<file path="src/rtl/seq_shift_add_multiplier_if.sv">
`default_nettype none
// ============================================================================
// Module      : seq_shift_add_multiplier_if
// Description : Start/busy/done handshake bundle for the shift-and-add
//               multiplier.
// Revision    : 1.0
// ============================================================================
interface seq_shift_add_multiplier_if #(
    parameter int A_WIDTH = 4,
    parameter int B_WIDTH = 4
);
    logic                       start;
    logic                       is_signed;
    logic [A_WIDTH-1:0]         a;
    logic [B_WIDTH-1:0]         b;
    logic                       busy;
    logic                       done;
    logic [A_WIDTH+B_WIDTH-1:0] product;

    modport master (
        output start, is_signed, a, b,
        input  busy, done, product
    );

    modport slave (
        input  start, is_signed, a, b,
        output busy, done, product
    );
endinterface
`default_nettype wire

</file>
<file path="src/rtl/seq_shift_add_multiplier.sv">
`default_nettype none
// ============================================================================
// Module      : seq_shift_add_multiplier
// Description : Sequential shift-and-add multiplier, parametrised widths,
//               per-operation signed/unsigned mode, start/busy/done handshake.
// Revision    : 1.0
// ============================================================================
module seq_shift_add_multiplier #(
    parameter int A_WIDTH = 4,
    parameter int B_WIDTH = 4
) (
    input  wire logic               clk,
    input  wire logic               rst,
    seq_shift_add_multiplier_if.slave bus
);
    localparam int CNT_W = $clog2(B_WIDTH);
    localparam int P_W   = A_WIDTH + B_WIDTH;
    localparam logic [CNT_W-1:0] c_last = CNT_W'(B_WIDTH - 1);

    typedef enum logic [1:0] {
        S_IDLE = 2'd0,
        S_RUN  = 2'd1,
        S_FIX  = 2'd2
    } state_t;

    state_t             r_state;
    state_t             w_next;
    logic [A_WIDTH-1:0] r_ma;
    logic [B_WIDTH-1:0] r_mb;
    logic [A_WIDTH-1:0] r_acc;
    logic               r_neg;
    logic [CNT_W-1:0]   r_count;
    logic               r_done;
    logic [P_W-1:0]     r_product;

    logic               w_a_neg;
    logic               w_b_neg;
    logic [A_WIDTH-1:0] w_a_mag;
    logic [B_WIDTH-1:0] w_b_mag;
    logic [A_WIDTH:0]   w_sum;
    logic [P_W-1:0]     w_full;
    logic [P_W-1:0]     w_product;

    // Most negative input negates to itself, which read unsigned is its magnitude.
    assign w_a_neg   = bus.is_signed & bus.a[A_WIDTH-1];
    assign w_b_neg   = bus.is_signed & bus.b[B_WIDTH-1];
    assign w_a_mag   = w_a_neg ? -bus.a : bus.a;
    assign w_b_mag   = w_b_neg ? -bus.b : bus.b;

    assign w_sum     = {1'b0, r_acc} + {1'b0, (r_mb[0] ? r_ma : {A_WIDTH{1'b0}})};
    // Multiplier bits have been shifted out; r_mb now holds the product LSBs.
    assign w_full    = {r_acc, r_mb};
    assign w_product = r_neg ? -w_full : w_full;

    always_ff @(posedge clk or posedge rst) begin
        if (rst) begin
            r_state <= S_IDLE;
        end else begin
            r_state <= w_next;
        end
    end

    always_comb begin
        w_next = r_state;
        case (r_state)
            S_IDLE:  if (bus.start) w_next = S_RUN;
            S_RUN:   if (r_count == c_last) w_next = S_FIX;
            S_FIX:   w_next = S_IDLE;
            default: w_next = S_IDLE;
        endcase
    end

    always_ff @(posedge clk or posedge rst) begin
        if (rst) begin
            r_ma      <= '0;
            r_mb      <= '0;
            r_acc     <= '0;
            r_neg     <= 1'b0;
            r_count   <= '0;
            r_done    <= 1'b0;
            r_product <= '0;
        end else begin
            r_done <= 1'b0;
            case (r_state)
                S_IDLE: begin
                    if (bus.start) begin
                        r_ma    <= w_a_mag;
                        r_mb    <= w_b_mag;
                        r_neg   <= w_a_neg ^ w_b_neg;
                        r_acc   <= '0;
                        r_count <= '0;
                    end
                end
                S_RUN: begin
                    r_acc   <= w_sum[A_WIDTH:1];
                    r_mb    <= {w_sum[0], r_mb[B_WIDTH-1:1]};
                    r_count <= r_count + CNT_W'(1);
                end
                S_FIX: begin
                    r_product <= w_product;
                    r_done    <= 1'b1;
                end
                default: ;
            endcase
        end
    end

    assign bus.busy    = (r_state != S_IDLE);
    assign bus.done    = r_done;
    assign bus.product = r_product;
endmodule
`default_nettype wire

</file>
<file path="src/flat_wrapper.sv">
// flat-port wrapper written by rule: the top's interface ports become plain ports
module seq_shift_add_multiplier_flat 
#(
    parameter int A_WIDTH = 4,
    parameter int B_WIDTH = 4
)
  (clk, rst, bus_start, bus_is_signed, bus_a, bus_b, bus_busy, bus_done, bus_product);
  seq_shift_add_multiplier_if #(.A_WIDTH(A_WIDTH), .B_WIDTH(B_WIDTH)) bus_i ();
  input  wire logic clk;
  input  wire logic rst;
  input wire logic [$bits(bus_i.start)-1:0] bus_start;
  input wire logic [$bits(bus_i.is_signed)-1:0] bus_is_signed;
  input wire logic [$bits(bus_i.a)-1:0] bus_a;
  input wire logic [$bits(bus_i.b)-1:0] bus_b;
  output wire logic [$bits(bus_i.busy)-1:0] bus_busy;
  output wire logic [$bits(bus_i.done)-1:0] bus_done;
  output wire logic [$bits(bus_i.product)-1:0] bus_product;
  assign bus_i.start = bus_start;
  assign bus_i.is_signed = bus_is_signed;
  assign bus_i.a = bus_a;
  assign bus_i.b = bus_b;
  assign bus_busy = bus_i.busy;
  assign bus_done = bus_i.done;
  assign bus_product = bus_i.product;
  seq_shift_add_multiplier #(.A_WIDTH(A_WIDTH), .B_WIDTH(B_WIDTH)) u_core (.clk(clk), .rst(rst), .bus(bus_i));
endmodule
</file>
<file path="config.mk">
export PLATFORM = ihp-sg13g2
export DESIGN_NAME = seq_shift_add_multiplier_flat
export DESIGN_NICKNAME = d
export VERILOG_FILES = /design/src/rtl/seq_shift_add_multiplier_if.sv /design/src/rtl/seq_shift_add_multiplier.sv /design/src/flat_wrapper.sv
export SDC_FILE = /design/constraint.sdc
export NUM_CORES = 1
export LEC_CHECK = 0
export ABC_AREA = 1
export ABC_CLOCK_PERIOD_IN_PS = 1590
export BUFFER_PORTS_ARGS = -buffer_cell sg13g2_buf_2
export CORE_MARGIN = 20
export CORE_UTILIZATION = 60
export CTS_CLUSTER_DIAMETER = 120
export DETAILED_ROUTE_END_ITERATION = 8
export MAX_ROUTING_LAYER = Metal4
export PLACE_DENSITY = 0.89
export SLEW_MARGIN = 5
export SYNTH_ARGS = -nofsm -noshare
export SYNTH_HDL_FRONTEND = slang
export SYNTH_SLANG_ARGS = --single-unit
</file>
<file path="constraint.sdc">
create_clock -name clk -period 1.59 [get_ports clk]
set_clock_uncertainty 0.15 [all_clocks]
set_input_delay 0.2385 -clock clk [delete_from_list [all_inputs] [get_ports clk]]
set_output_delay 0.2385 -clock clk [all_outputs]
set_load 0.02 [all_outputs]
</file>
=== Yosys cells after proc, flatten, opt, wreduce, memory -nomap -nowiden ===
Cells that the tools add are included.

* Bitwise gates (word level): 3
* Reduce and logical (&&, ||, !) cells: 6
* Equal/unequal tests: 5
* Mux-type cells: 14
* Add/sub/neg operators: 5

{| class="wikitable"
|+ Operators by type and width
! operator !! count
|-
| $mux W4 || 5
|-
| $pmux W4 S2 || 2
|-
| $mux W8 || 1
|-
| $neg A4 Y4 || 2
|-
| $neg A8 Y8 || 1
|-
| $pmux W2 S2 || 2
|-
| $mux W2 || 3
|-
| $reduce_and A2 Y1 || 3
|-
| $add A4 B4 Y5 || 1
|-
| $eq A2 B2 Y1 const B || 2
|-
| $reduce_bool A2 Y1 || 2
|-
| $add A2 B1 Y2 const B || 1
|-
| $and A1 B1 Y1 || 2
|-
| $eq A2 B1 Y1 const B || 1
|-
| $logic_not A2 Y1 || 1
|-
| $ne A2 B1 Y1 const B || 1
|-
| $ne A2 B2 Y1 const B || 1
|-
| $mux W1 || 1
|-
| $xor A1 B1 Y1 || 1
|}

* Register bits after elaboration: 26
* Output and inout bits: 10
* Input bits: 12

=== Depth between registers and ports, before layout ===
* Depth in word-level cells: 4
* Depth in mapped cells: 9

=== Worst setup path before layout ===
OpenSTA, ideal clock, no wires.

* Path type: flip-flop to flip-flop
* Start: register u_core.r_mb[0]
* End: register u_core.r_acc[3]
* Buffers on the path: 1
* Setup slack: 0.510 ns
* Setup time: 0.117 ns
* Arrival time: 0.813 ns
* Data required time: 1.323 ns
* Period minus slack after synthesis: 1.080 ns
* Stages on the path, launching flop included: 10
* Cells stage by stage: dfrbpq_1 buf_8 nand3_1 o21ai_1 nand2_2 nand2_2 nand2_2 nand2_2 nand2_2 nand2_2

* Cells in the longest elaborated chain, start to end: 3

{| class="wikitable"
|+ RTL lines
! element !! RTL line !! text
|-
| from (decl) || seq_shift_add_multiplier.sv:29 || <nowiki>logic [B_WIDTH-1:0] r_mb;</nowiki>
|-
| from (signal assigned) || seq_shift_add_multiplier.sv:88 || <nowiki>r_mb <= w_b_mag;</nowiki>
|-
| from (signal assigned) || seq_shift_add_multiplier.sv:96 || <nowiki>r_mb <= {w_sum[0], r_mb[B_WIDTH-1:1]};</nowiki>
|-
| $mux W4 || seq_shift_add_multiplier.sv:50 || <nowiki>assign w_sum = {1'b0, r_acc} + {1'b0, (r_mb[0] ? r_ma : {A_WIDTH{1'b0}})};</nowiki>
|-
| $add A4 B4 Y5 || seq_shift_add_multiplier.sv:50 ||
|-
| $pmux W4 S2 || seq_shift_add_multiplier.sv:84 || <nowiki>case (r_state)</nowiki>
|-
| to (signal assigned) || seq_shift_add_multiplier.sv:95 || <nowiki>r_acc <= w_sum[A_WIDTH:1];</nowiki>
|-
| to (decl) || seq_shift_add_multiplier.sv:30 || <nowiki>logic [A_WIDTH-1:0] r_acc;</nowiki>
|}

Every way passes these cells.
A chain may end at the register's enable or synchronous reset.

=== Worst setup path in the final report ===
Ends and elaborated chain as after synthesis.

==> out/metrics.yaml <==
rsz0062_at_grt: "no"
hold_buffers: 0
areaGrowthSynthToFinish_pct: 9.91
clock_path_buffers: 2
p_leak_nw: 82.6
wl_metal3_mm: 1.94
grt_pass1_wl_mm: 7.06
cts_resized: 0
slowest_stage: "dfrbpq_1"
vias: 1242
cp-start-kind: "flop"
num_rows: 16
path_clk_slew_ns: 0.08
die_h_um: 105
worstReg2RegStart: "u_core.r_mb[0]"
crit_type: "reg -> reg"
drt_wl_total_mm: 4.39
avgSynthCellArea_um2: 14.6
antenna_found_initial: 0
drv_fanout: 0
die_w_um: 105
wl_per_cell_um: 21.3
slowest_delay_ns: 0.22
firstDrtPassIters: 5
pin_count: 22
cts_tree: "done"
initial_core_util: 0.649
outcome: "completed"
netlist.area_leader.share: 0.501
path_cells: "buf_1 -> nand3_1 -> o21ai_1 -> nand2_2 -> nand2_2 -> nand2_2 -> nand2_2 -> nand2_2 -> nand2_2"
synth_area_leaders: "dfrbpq_1, o21ai_1, a21oi_1, nor2_1, inv_1"
post-route-period-util: 0.853
ys_types: 20
setup_tns_ns: 0
synth_comb_area_leader: "simple AND/OR/NAND/NOR gates"
hold_viol_final: 0
gp_congestion: 0.658
syn-num-nets: 186
hp-start: "bus_a[0]"
mappedNetlistArea_um2: 2540
critPathCaptureType: "flop"
cp_max_fo: 7
clock_latency_ns: 0.20
grt_start_max_net_pins: 9
synth-xor-area-share: 0.0457
yosys.area.top_type: "dfrbpq_1"
cap_violations: 0
holdPathStages: 3
drc: 0
power.density_nw_per_um2: 887
cp.arrival_ns: 1.30
ys.flop_type: "dfrbpq_1"
die_area_um2: 11000
postRouteAntennaNets: 0
vdd_ir_drop_max_v: 0.0126
dp_hpwl_mm: 3.49
yosys.area_share.simple: 0.223
nets: 218
metal4_length_um: 248
track_usage: 0.0810
synth_seq_area_share: 0.501
antenna_cells: 0
period_needed_ns: 1.36
power_w: 0.00248
crit_top_cell: "nand2_2"
slew_viol_final: 0
drive_gt1_frac: 0.155
htree_levels: 2
routed_via_density: 6.03
tap_cells: 0
relSlewSlack: 0.870
postCtsSetupRepairBufs: 0
grt_pass1_vias: 1209
core-area_um2: 3920
synth_cells: 174
cts_made_buffers: 5
final.fill_count: 196
r2r.worst_path.cells: 9
tightest_slew_ns: 0.326
overflow: 0
max_freq_ghz: 0.737
port_buffers: 21
setup_viol: 0
cts_root_buffer: "buf_2"
synth_mux_area_frac: 0
hp-class: "in -> reg"
synth_compound_area_frac: 0.153
ys_seq_elements: 26
synth_warnings: 1
clock_sinks: 26
wl_metal2_mm: 2.20
drtIter0Drc: 60
cp-startpoint: "u_core.r_mb[0]"
worstPathRequired_ns: 1.53
report_power, final:
part / internal [W] / switching, W
logic: 0.000329 / 0.000553
registers: 0.00128 / 0.000116
clock network: 0.0000673 / 0.000133
total: 0.00168 / 0.000802
metal layers:
metal / part of all wire / GRT usage / vias to the layer above
Metal2: 0.50 / 0.149 / 542
Metal3: 0.44 / 0.0903 / 52
Metal4: 0.057 / 0 / 0
Metal1: - / - / 648
Metal5: 0 / - / -
area by class of cell:
class | instances | area, µm² | area share
Sequential cell | 26 | 1270 | 0.456
Multi-Input combinational cell | 118 | 1070 | 0.384
Timing Repair Buffer | 30 | 256 | 0.0915
Inverter | 25 | 136 | 0.0487
Clock buffer | 5 | 45.4 | 0.0162
Clock inverter | 2 | 10.9 | 0.00389
Yosys cell counts, types with 2 or more instances:
library cell and number:
nand2b_1 5, nand2_2 6, buf_1 3, nor2b_1 3, dfrbpq_1 26, o21ai_1 20
nor2_1 19, nand3_1 11, nor3_1 2, inv_1 25, a21oi_1 18, xnor2_1 8
a22oi_1 3, nand2_1 18, nand4_1 2
registers in the layout, indices dropped and copies added, names as in the netlist:
name,count
u_core.r_ma,4
u_core.bus.product,8
u_core.r_mb,4
u_core.r_count,2
u_core.bus.done,1
u_core.r_neg,1
u_core.r_acc,4
u_core.r_state,2
cells by family (layout without fill, tap and decap cells):
| logic type | after synthesis | after routing |
|---|---|---|
| xor+xnor | 8 | 8 |
| buf+inv | 30 | 62 |
| simple gates | 68 | 68 |
| compound gates | 42 | 42 |
| flops | 26 | 26 |
path summary, 6_finish.rpt:
| kind | end | slack (ns) |
|---|---|---|
| max | u_core.r_acc[3] | 0.23 |
| min | u_core.r_ma[0] | 0.05 |
| max reg2reg | u_core.r_acc[3] | 0.23 |
| min reg2reg | u_core.bus.product[7] | 0.16 |
| max in group asynchronous | u_core.r_acc[2] | 0.79 |
| min in group asynchronous | u_core.r_mb[2] | 0.21 |
cell usage in the layout, fill, tap and decap left out, drive strengths merged:
| master | count |
|---|---|
| inv | 27 |
| a22oi | 3 |
| a21oi | 18 |
| nand4 | 2 |
| nand3b | 1 |
| xnor2 | 8 |
| buf | 35 |
| nor2b | 3 |
| nand3 | 11 |
| dfrbpq | 26 |
| nand2b | 5 |
| and2 | 1 |
| nand2 | 24 |
| o21ai | 20 |
| nor3 | 2 |
| a21o | 1 |
| nor2 | 19 |
worst max-delay path, delay by kind of cell, from the launching register on:
kind | cells | cell delay, ns
AOI/OAI and AO/OA | 1 | 0.21
and+or+nand+nor | 7 | 0.53
DFF | 1 | 0.22
buffers and inverters | 1 | 0.15
per-stage QoR:
stage	cell area, µm²	utilization	std cells	hold WS (ns)	setup WS (ns)
2_1_floorplan	2540	-	174	0.124	0.510
3_3_place_gp	2740	0.699	199	0.132	0.388
3_5_place_dp	2740	0.699	199	0.141	0.319
4_1_cts	2800	0.713	206	0.0430	0.254
5_1_grt	2800	0.713	206	0.0376	0.144
6_report	2800	0.713	206	0.0481	0.234
Power figures use the tool's default switching activity.
